File: src/rtl/btn_debounce.sv
// Per-channel push-button conditioner: two-flop synchronizer, stability-window
// debouncer and registered one-cycle rise/fall strobes.
module btn_debounce #(
    parameter int unsigned Width        = 3,
    parameter int unsigned StableCycles = 60000,
    parameter bit          ResetVal     = 1'b0
) (
    input  logic             clk_i,
    input  logic             rst_i,
    input  logic [Width-1:0] btn_i,
    output logic [Width-1:0] btn_o,
    output logic [Width-1:0] rise_o,
    output logic [Width-1:0] fall_o
);

    localparam int unsigned     CntW   = $clog2(StableCycles);
    localparam logic [CntW-1:0] CntMax = CntW'(StableCycles - 1);

    logic [Width-1:0] sync1;
    logic [Width-1:0] sync2;
    logic [Width-1:0] full;
    logic [CntW-1:0]  cnt [Width];

    // The window is cnt 0..CntMax followed by one "full" edge, so a level that
    // reaches sync2 after E1 is accepted on E(StableCycles+2).
    always_ff @(posedge clk_i or posedge rst_i) begin
        if (rst_i) begin
            sync1  <= {Width{ResetVal}};
            sync2  <= {Width{ResetVal}};
            btn_o  <= {Width{ResetVal}};
            full   <= '0;
            rise_o <= '0;
            fall_o <= '0;
            // NOTE: the counter array is plain flops, not RAM, so it takes the
            // async reset like every other piece of state; an abandoned window
            // must not leak credit across a reset.
            for (int n = 0; n < int'(Width); n++) begin
                cnt[n] <= '0;
            end
        end else begin
            // NOTE: non-blocking assignments make sync1 -> sync2 a true two-stage
            // shift; blocking here would collapse the synchronizer to one flop.
            sync1  <= btn_i;
            sync2  <= sync1;
            rise_o <= '0;
            fall_o <= '0;
            for (int n = 0; n < int'(Width); n++) begin
                if (sync2[n] == btn_o[n]) begin
                    cnt[n]  <= '0;
                    full[n] <= 1'b0;
                end else if (cnt[n] != CntMax) begin
                    cnt[n] <= cnt[n] + CntW'(1);
                end else if (!full[n]) begin
                    full[n] <= 1'b1;
                end else begin
                    btn_o[n]  <= sync2[n];
                    rise_o[n] <= sync2[n];
                    fall_o[n] <= ~sync2[n];
                    cnt[n]    <= '0;
                    full[n]   <= 1'b0;
                end
            end
        end
    end

endmodule
File: config.mk
export PLATFORM = ihp-sg13g2
export DESIGN_NAME = btn_debounce
export DESIGN_NICKNAME = d
export VERILOG_FILES = /design/src/rtl/btn_debounce.sv
export SDC_FILE = /design/constraint.sdc
export NUM_CORES = 1
export LEC_CHECK = 0
export BUFFER_PORTS_ARGS = -buffer_cell sg13g2_buf_2
export CORE_MARGIN = 25
export CORE_UTILIZATION = 48
export CTS_CLUSTER_DIAMETER = 150
export DETAILED_ROUTE_END_ITERATION = 8
export PLACE_DENSITY = 0.67
export SETUP_SLACK_MARGIN = 0.1
export SLEW_MARGIN = 10
export SYNTH_ARGS = -nofsm -noshare
export SYNTH_HDL_FRONTEND = slang
export SYNTH_SLANG_ARGS = --single-unit
File: constraint.sdc
create_clock -name clk_i -period 4 [get_ports clk_i]
set_input_delay 0.8 -clock clk_i [delete_from_list [all_inputs] [get_ports clk_i]]
set_output_delay 0.8 -clock clk_i [all_outputs]
set_load 0.03 [all_outputs]
Word level (Yosys, flattened, before mapping)

Index checks and enable logic that the tools add are counted.

Output and inout port bits: 9
Register bits: 66
Word-level logic and storage cells: 76

Reductions and logical operators: 6
Bitwise gates (word level): 9
Equality and inequality tests: 9
$add $sub $neg: 3
Mux-type cells: 36

Operators by type and width:

| kind                                          | number |
|---|---|
| two-way mux 16 bit                            | 9 |
| adder 16 x 1 -> 16 bit, second input constant | 3 |
| inequality test 16 bit, second input constant | 3 |
| two-way mux 1 bit                             | 27 |
| inverter 1 bit                                | 9 |
| AND reduction 3 bit                           | 3 |
| nonzero test 3 bit                            | 3 |
| inequality test 2 bit, second input constant  | 3 |
| equality test 1 bit                           | 3 |

Depth between registers and ports, before layout

Gate-level depths: netlist of run 1.

Word-level depth: 4
Depth in mapped cells: 7
Gate-level depth less buffers: 5

Worst setup path after synthesis of run 1

Ideal clock, no wire load.

Path type: register to output
Start: reg btn_o[0]
End: out btn_o[0]
Data required time: 3.200 ns
Path buffers: 0
Setup slack: 2.913 ns
Arrival: 0.287 ns
Cell stages (with the launch flop): 1
Cells stage by stage: dfrbpq_1

RTL lines:

| item                             | line | text |
|---|---|---|
| start: declaration               | 11   | `output logic [Width-1:0] btn_o,` |
| start signal: assignment         | 30   | `btn_o <= {Width{ResetVal}};` |
| start signal: indexed assignment | 56   | `btn_o[n] <= sync2[n];` |

No word-level cell between the ends.

==> key figures, run 1 <==
STA
  • Minimum clock period: 1620 ps
  • Slew headroom: 0.831
  • Max-fanout violation count: 1
  • Max Clock Freq: 0.617 GHz
  • Crit share post-route: 0.405
  • Worst Skew: 4.42 ps
  • Final hold violation count: 0
  • Final setup violation count: 0
  • RSZ-0062 raised after global routing: false
  • Setup TNS: 0 ps
  • Slew Limit Fails: 0
  • Worst slew pin tran: 424 ps

Critical path
  • WP data required: 4160 ps
  • Logic depth of the worst path, buffers included: 6
  • Buffers & Inverters on Critical Path: 6
  • R2r worst-path depth: 5
  • Critical path type: primary input to asynchronous set/reset pin
  • CP Data Arrival Time: 1780 ps
  • Largest delay share family, worst path: buffers and inverters
  • Nature of the critical path startpoint: primary input
  • Slowest stage delay, CP: 230 ps
  • Most Frequent Cell on Critical Path: buf_1
  • Worst-path cell with the longest stage delay: buf_1
  • Worst path cell trace: buf_2, inv_1, buf_1, buf_1, buf_1, buf_1
  • Crit path max fanout: 8
  • Crit. End Element: asynchronous set/reset pin

Worst hold path
  • Hold Crit Class: flip-flop to flip-flop
  • Worst hold path stage count: 0

Finish
  • Share of cells above drive strength 1: 0.101
  • Most frequent cells in the layout: 66 x dfrbpq_1, 37 x nor2_1, 32 x inv_1
  • Design area: 6340 um^2
  • P&R area growth vs syn: 11.2%
  • Fillers: 611
  • Fin util: 0.552
  • Layout Cells excl Fill: 366
  • Final nets: 359
  • Ant diodes: 0
  • Commonest non-fill, non-tap cell in the layout: dfrbpq_1

Yosys
  • Synth Flop Type: dfrbpq_1
  • Cell variety after synth: 30
  • Net Count, Synth: 317
  • Syn. warnings: 1
  • Synthesized area: 5700 um^2
  • Count of state elements after synthesis: 66
  • Seq/Total Area, Yosys: 0.568
  • Syn avg cell area: 18.3 um^2
  • Syn Inst Count: 312

Pwr
  • Leakage: 0.354 uW
  • PwrDens: 225 nW/um^2
  • Power Total: 1430 uW
  • Peak VDD IR: 0.00144 V

Run status
  • Failing checks: max-fanout violations
  • Status: complete, but fails checks

Clock tree
  • Inserted Clock Buffers: 17
  • Clock buffer depth: 2
  • # hold bufs at CTS: 0
  • Clk slew on worst S/H paths: 30 ps
  • Post CTS Setup Buffer Count: 0
  • Num Clock Sinks: 66
  • Resized Gates After CTS: 0
  • TritonCTS clock tree: done
  • Root Buffer Master: buf_4
  • H-tree Lvls: 4
  • Worst-Skew Late Latency: 330 ps

Drt
  • Via count: 2,231
  • Detailed Route Iter0 Violations: 142
  • Average wire per standard cell: 21.2 um
  • Vias per std cell: 6.10
  • Remaining antenna violation count after routing: 0
  • Drt pass-1 iters: 4
  • Routed WL: 7.77 mm
  • DRC viols: 0

Floorplanning
  • Well tap count: 0
  • Die H: 159 um
  • Core footprint: 11,500 um^2
  • I/O Pins: 14
  • Die area: 25,300 um^2
  • Die Wd: 159 um
  • Starting Density: 0.496
  • Rows: 28

Place
  • RD Place Congestion: 0.471
  • Dpl cell area: 5870 um^2
  • Placed cells: 335
  • IO buf count: 13
  • Hpwl dp: 5.68 mm

GRT
  • Vias in the first global route: 2,278
  • Total track usage: 0.0453
  • First-pass GRT wire length: 13.2 mm
  • Largest net degree at the start of global routing: 17
  • Antenna violations before repair: 0
  • Congestion Overflow GR: 0

Run
  • Max-Cap Viols: 0
## cell usage after synthesis, types with 3 or more instances
cell type	instances	area, um^2
nand3_1	23	209
and4_1	6	87.1
or2_1	4	36.3
dfrbpq_1	66	3230
nand2_1	19	138
xor2_1	20	290
and2_1	11	99.8
nand4_1	14	152
nor2_1	37	269
a21o_1	3	38.1
nand2b_1	3	27.2
nor4_1	5	54.4
xnor2_1	20	290
nor3_1	13	118
o21ai_1	8	72.6
and3_1	3	38.1
a21oi_1	20	181
inv_1	18	98.0
## per-stage QoR
step	hold slack (ps)	setup slack, ps
after floorplan	184	1840
after global placement	187	2050
after detailed placement	189	2020
after CTS	198	2360
after global routing	206	2270
final	196	2380
## layer usage
| metal | global-route usage | share of wire | routed length [um] | vias up |
|---|---|---|---|---|
| Metal5 | 0 | 0 | 0 | - |
| Metal4 | 0 | 0.0055 | 43 | 0 |
| Metal3 | 0.0753 | 0.46 | 3550 | 14 |
| Metal2 | 0.110 | 0.54 | 4170 | 1000 |
| Metal1 | - | - | - | 1217 |
## area by class of cell
class / instances / area [um^2] / area share
inverter: 18 / 98.0 / 0.0155
multi-input combinational: 224 / 2320 / 0.366
timing repair buffer: 27 / 220 / 0.0347
clock inverter: 14 / 76.2 / 0.0120
clock buffer: 17 / 392 / 0.0619
sequential: 66 / 3230 / 0.510
## where the power goes
group | internal (uW) | switching (uW)
clock | 311 | 186
sequential | 899 | 5.77
combinational | 6.83 | 15.9
## logic make-up (layout without fill, tap and decap cells)
| kind of cell | Yosys count | in the layout | synth area share |
|---|---|---|---|
| buf+inv | 22 | 76 | 0.0255 |
| mux | 1 | 1 | 0.00319 |
| simple gates | 152 | 152 | 0.250 |
| compound gates | 31 | 31 | 0.0513 |
| xor+xnor | 40 | 40 | 0.102 |
| flops | 66 | 66 | 0.568 |
## sequential cells by signal (all words and copies together), names as in the netlist
register  count
cnt          48
btn_o         3
fall_o        3
full          3
rise_o        3
sync1         3
sync2         3
## path summary, 6_finish.rpt
check / slack [ps] / end / start
worst max-delay path: 2380 / cnt[20]$_DFFE_PP0P_ / rst_i
worst min-delay path: 200 / sync2[2]$_DFF_PP0_ / sync1[2]$_DFF_PP0_
worst max register to register: 2670 / cnt[22]$_DFFE_PP0P_ / cnt[16]$_DFFE_PP0P_
worst min register to register: 200 / sync2[2]$_DFF_PP0_ / sync1[2]$_DFF_PP0_
max in group clk_i: 2470 / btn_o[0] / btn_o[0]$_DFFE_PP0P_
min in group asynchronous: 760 / cnt[37]$_DFFE_PP0P_ / rst_i
## worst register-to-register path, stage by stage (launching register included)
cell and delay, ps:
dfrbpq_1 240, nand4_1 290, nor3_2 240, nand3_1 250, nand2_2 130, nor2_1 60
No activity file was read; power rests on OpenSTA's default activity.
==> run 2, diff against run 1 <==
Clock period 4 ns to 1.5 ns, I/O delays scaled along.
==> key figures, run 2 (same netlist as run 1, synthesis figures left out) <==
Run status
  • Status: complete, but fails checks
  • Failing checks: max-fanout violations

Drt
  • Routed WL: 7.94 mm
  • Drt pass-1 iters: 4
  • DRC viols: 0
  • Remaining antenna violation count after routing: 0
  • Metal3 wire length: 3.56 mm
  • Average wire per standard cell: 21.3 um
  • Via count: 2,275
  • DRT Metal2 WL: 4.27 mm
  • Metal4 wire length: 109 um
  • Detailed Route Iter0 Violations: 134
  • Vias per std cell: 6.12

GRT
  • Largest net degree at the start of global routing: 17
  • First-pass GRT wire length: 13.3 mm
  • Total track usage: 0.0458
  • Antenna violations before repair: 0
  • Vias in the first global route: 2,301
  • Congestion Overflow GR: 0

Clock tree
  • Resized Gates After CTS: 0
  • Worst-Skew Late Latency: 330 ps
  • Num Clock Sinks: 66
  • Clk slew on worst S/H paths: 30 ps
  • Root Buffer Master: buf_4
  • H-tree Lvls: 4
  • TritonCTS clock tree: done
  • Clock buffer depth: 2
  • Inserted Clock Buffers: 17

Floorplanning
  • I/O Pins: 14
  • Core footprint: 11,500 um^2
  • Die H: 159 um
  • Rows: 28
  • Starting Density: 0.496
  • Well tap count: 0
  • Die area: 25,300 um^2
  • Die Wd: 159 um

STA
  • RSZ-0062 raised after global routing: false
  • Worst slew pin tran: 349 ps
  • Crit share post-route: 0.817
  • Final hold violation count: 0
  • Slew Limit Fails: 0
  • Slew headroom: 0.861
  • Minimum clock period: 1230 ps
  • Setup TNS: 0 ps
  • Worst Skew: 3.19 ps
  • Final worst slack: 275 ps
  • Final setup violation count: 0
  • Max Clock Freq: 0.816 GHz
  • Max-fanout violation count: 1

Place
  • IO buf count: 13
  • RD Place Congestion: 0.475
  • Place WS: 200 ps
  • Dpl cell area: 5880 um^2
  • Hpwl dp: 5.74 mm

Worst hold path
  • Hold Crit Class: primary input to flip-flop

Pwr
  • Clock power share: 0.351
  • Comb pwr share: 0.016
  • Power Total: 3820 uW
  • Peak VDD IR: 0.00718 V
  • Net Sw Frac: 0.149
  • PwrDens: 596 nW/um^2
  • Switching power: 569 uW
  • Flop pwr share: 0.632
  • Leakage: 0.348 uW
  • P_int: 3250 uW

Critical path
  • Crit. End Element: flip-flop
  • Critical path type: flip-flop to flip-flop
  • Most Frequent Cell on Critical Path: nand4_1
  • CP Data Arrival Time: 1440 ps
  • Crit path max fanout: 8
  • Slowest stage delay, CP: 290 ps
  • Largest delay share family, worst path: simple AND/OR/NAND/NOR gates
  • Nature of the critical path startpoint: flip-flop
  • Worst-path cell with the longest stage delay: nor3_2
  • Buffers & Inverters on Critical Path: 0
  • WP data required: 1710 ps
  • Worst path cell trace: nand4_1, nor3_2, nand4_1, xor2_1, nor2_1

Finish
  • Share of cells above drive strength 1: 0.121
  • Max FFs per register: 48
  • P&R area growth vs syn: 12.5%
  • Design area: 6400 um^2
  • Most frequent cells in the layout: 66 x dfrbpq_1, 37 x nor2_1, 31 x inv_1
  • Largest Register: cnt
  • Ant diodes: 0
  • Commonest non-fill, non-tap cell in the layout: dfrbpq_1
  • Final nets: 365
  • Fin util: 0.558

Run
  • Max-Cap Viols: 0
[run 2: changes by cell type in the layout (fill, tap and decap cells not counted)]
cell   change
buf_1      -1
buf_2      +5
buf_4      +2
inv_1      -1
inv_2      +1
[run 2: power by group through the flow]
| stage | Combinational, uW | Clock (uW) | Sequential [uW] |
|---|---|---|---|
| final | 62.7 | 1340 | 2410 |
| after detailed placement | 63.8 | 0 | 2440 |
| after CTS | 64.0 | 1370 | 2410 |
| after global routing | 71.8 | 1460 | 2410 |
| after global placement | 63.0 | 0 | 2440 |
| after floorplan | 40.2 | 0 | 2430 |
[run 2: area by class of cell]
cell class / instances / area [um^2]
Fill cell: 624 / 5080
Timing Repair Buffer: 33 / 287
Sequential cell: 66 / 3230
Clock inverter: 14 / 76.2
Inverter: 18 / 99.8
Multi-Input combinational cell: 224 / 2320
Clock buffer: 17 / 392
[run 2: worst register-to-register path: cells and delay by family, from the launching register on]
| family | cells | stage delay, ps |
|---|---|---|
| flops | 1 | 250 |
| simple gates | 4 | 730 |
| xor+xnor | 1 | 130 |
[run 2: routing by layer]
layer / GRT usage / share of wire / vias up
Metal4: 0 / 0.014 / 0
Metal1: - / - / 1229
Metal2: 0.113 / 0.54 / 1020
Metal3: 0.0747 / 0.45 / 26
Metal5: 0 / 0 / -
[run 2: repair_timing]
action,4_1_cts,5_1_grt
endpoints found under the setup margin,0,8
hold buffers,0,0
setup buffers,0,6
[run 2: metrics by stage]
stage / cells / hold slack [ps]
finish: 372 / 53.7
global route: 372 / 17.7
CTS: 366 / 38.3
detailed placement: 335 / 184
global placement: 335 / 184
floorplan: 312 / 184
[run 2: worst paths after layout]
check / depth (start not counted) / end / from / slack, ps
max: 5 / cnt[46]$_DFFE_PP0P_ / cnt[32]$_DFFE_PP0P_ / 270
min: 1 / sync1[0]$_DFF_PP0_ / btn_i[0] / 50
max reg2reg: 5 / cnt[46]$_DFFE_PP0P_ / cnt[32]$_DFFE_PP0P_ / 270
min reg2reg: 0 / sync2[1]$_DFF_PP0_ / sync1[1]$_DFF_PP0_ / 190
max in group asynchronous: 4 / cnt[32]$_DFFE_PP0P_ / rst_i / 870
min in group asynchronous: 2 / cnt[20]$_DFFE_PP0P_ / rst_i / 220
==> run 3, diff against run 2 <==
Clock period 1.5 ns to 1.2 ns, I/O delays scaled along.
==> key figures, run 3 (same netlist as run 1, synthesis figures left out) <==
Run status
  • Status: complete, but fails checks
  • Failing checks: max-fanout violations

Finish
  • Ant diodes: 0
  • Commonest non-fill, non-tap cell in the layout: dfrbpq_1
  • Largest Register: cnt
  • Final nets: 414
  • Storage element area: 3260 um^2
  • Fillers: 574
  • P&R area growth vs syn: 22.8%
  • Design area: 6990 um^2
  • Share of cells above drive strength 1: 0.219
  • Fin util: 0.609
  • Multi-input logic area: 2450 um^2
  • Max FFs per register: 48
  • Most frequent cells in the layout: 52 x dfrbpq_1, 47 x buf_1, 35 x nor2_1

Drt
  • Average wire per standard cell: 21.6 um
  • Vias per std cell: 5.93
  • Via count: 2,497
  • Uppermost routed layer: Metal5
  • Remaining antenna violation count after routing: 0
  • Detailed Route Iter0 Violations: 210
  • DRT Metal2 WL: 5.09 mm
  • Metal3 wire length: 3.88 mm
  • Metal4 wire length: 121 um
  • DRC viols: 0
  • Drt pass-1 iters: 4
  • Routed WL: 9.11 mm

STA
  • Worst Skew: 5.16 ps
  • Minimum clock period: 1080 ps
  • Slew headroom: 0.859
  • Final hold violation count: 0
  • RSZ-0062 raised after global routing: true
  • Final setup violation count: 0
  • Slew Limit Fails: 0
  • Max Clock Freq: 0.926 GHz
  • Hold Slack: 184 ps
  • Setup TNS: 0 ps
  • Crit share post-route: 0.899
  • Worst slew pin tran: 355 ps
  • Max-fanout violation count: 1

Floorplanning
  • Die area: 25,300 um^2
  • Starting Density: 0.496
  • Die H: 159 um
  • Die Wd: 159 um
  • I/O Pins: 14
  • Rows: 28
  • Core footprint: 11,500 um^2
  • Well tap count: 0

GRT
  • First-pass GRT wire length: 14.6 mm
  • Congestion Overflow GR: 0
  • Vias in the first global route: 2,427
  • Largest net degree at the start of global routing: 17
  • Total track usage: 0.0495
  • Antenna violations before repair: 0

Clock tree
  • Root Buffer Master: buf_4
  • Clock buffer depth: 2
  • Num Clock Sinks: 66
  • TritonCTS clock tree: done
  • Inserted Clock Buffers: 17
  • H-tree Lvls: 4
  • Clk slew on worst S/H paths: 30 ps
  • Worst-Skew Late Latency: 330 ps

Place
  • RD Place Congestion: 0.479
  • IO buf count: 13
  • Hpwl dp: 6.21 mm
  • Dpl cell area: 6070 um^2

Run
  • Max-Cap Viols: 0

Pwr
  • Peak VDD IR: 0.00504 V
  • PwrDens: 686 nW/um^2
  • Leakage: 0.322 uW
  • Power Total: 4800 uW

Critical path
  • Crit. End Element: flip-flop
  • CP Data Arrival Time: 1280 ps
  • Crit path launch: cnt[3]$_DFFE_PP0P_
  • Nature of the critical path startpoint: flip-flop
  • Worst r2r src: cnt[3]$_DFFE_PP0P_
  • Crit path max fanout: 6
  • WP data required: 1400 ps
  • Critical path type: flip-flop to flip-flop

Worst hold path
  • Hold Crit Class: primary input to asynchronous set/reset pin
## run 3: stage by stage
step	worst slack (ps)	cells
after floorplan	131	312
after global placement	39.6	358
after detailed placement	-14.3	358
after CTS	97.3	398
after global routing	39.1	421
final	121	421
## run 3: final cells by class
type / count / area share
flip-flops and latches: 66 / 0.466
clock buffers: 17 / 0.0560
clock inverters: 14 / 0.0109
multi-input cells: 224 / 0.351
repair buffers: 82 / 0.102
inverters: 18 / 0.0143
## run 3: final timing paths
kind | cells past startpoint | slack [ps] | end
max | 7 | 120 | cnt[5]$_DFFE_PP0P_
min | 2 | 180 | cnt[23]$_DFFE_PP0P_
max reg2reg | 7 | 120 | cnt[5]$_DFFE_PP0P_
min reg2reg | 0 | 190 | sync2[0]$_DFF_PP0_
max in group asynchronous | 4 | 680 | cnt[33]$_DFFE_PP0P_
min in group clk_i | 0 | 190 | sync2[0]$_DFF_PP0_
## run 3: repair_timing
action                                  in CTS  in global routing
resized for setup                            5                 39
pin swaps                                    7                 33
endpoints found under the setup margin      34                 49
endpoints found under the hold margin        3                  0
setup buffers                                6                 23
hold buffers                                 3                  0
## run 3: report_power, final
part	internal [uW]	total [uW]	switching, uW
sequential	3000	3010	11.6
clock	1040	1670	632
combinational	41.7	111	69.7
## run 3: critical path, cell delays in order, from the launching register on
cell	delay [ps]
dfrbpq_2	180
and4_2	220
nand3_1	110
nor4_2	150
buf_1	100
buf_1	70
or3_1	70
a21oi_1	50
## run 3: layer usage
metal,vias to the layer above,global-route usage
Metal5,-,0
Metal4,5,0
Metal3,40,0.0778
Metal2,1118,0.126
Metal1,1334,-
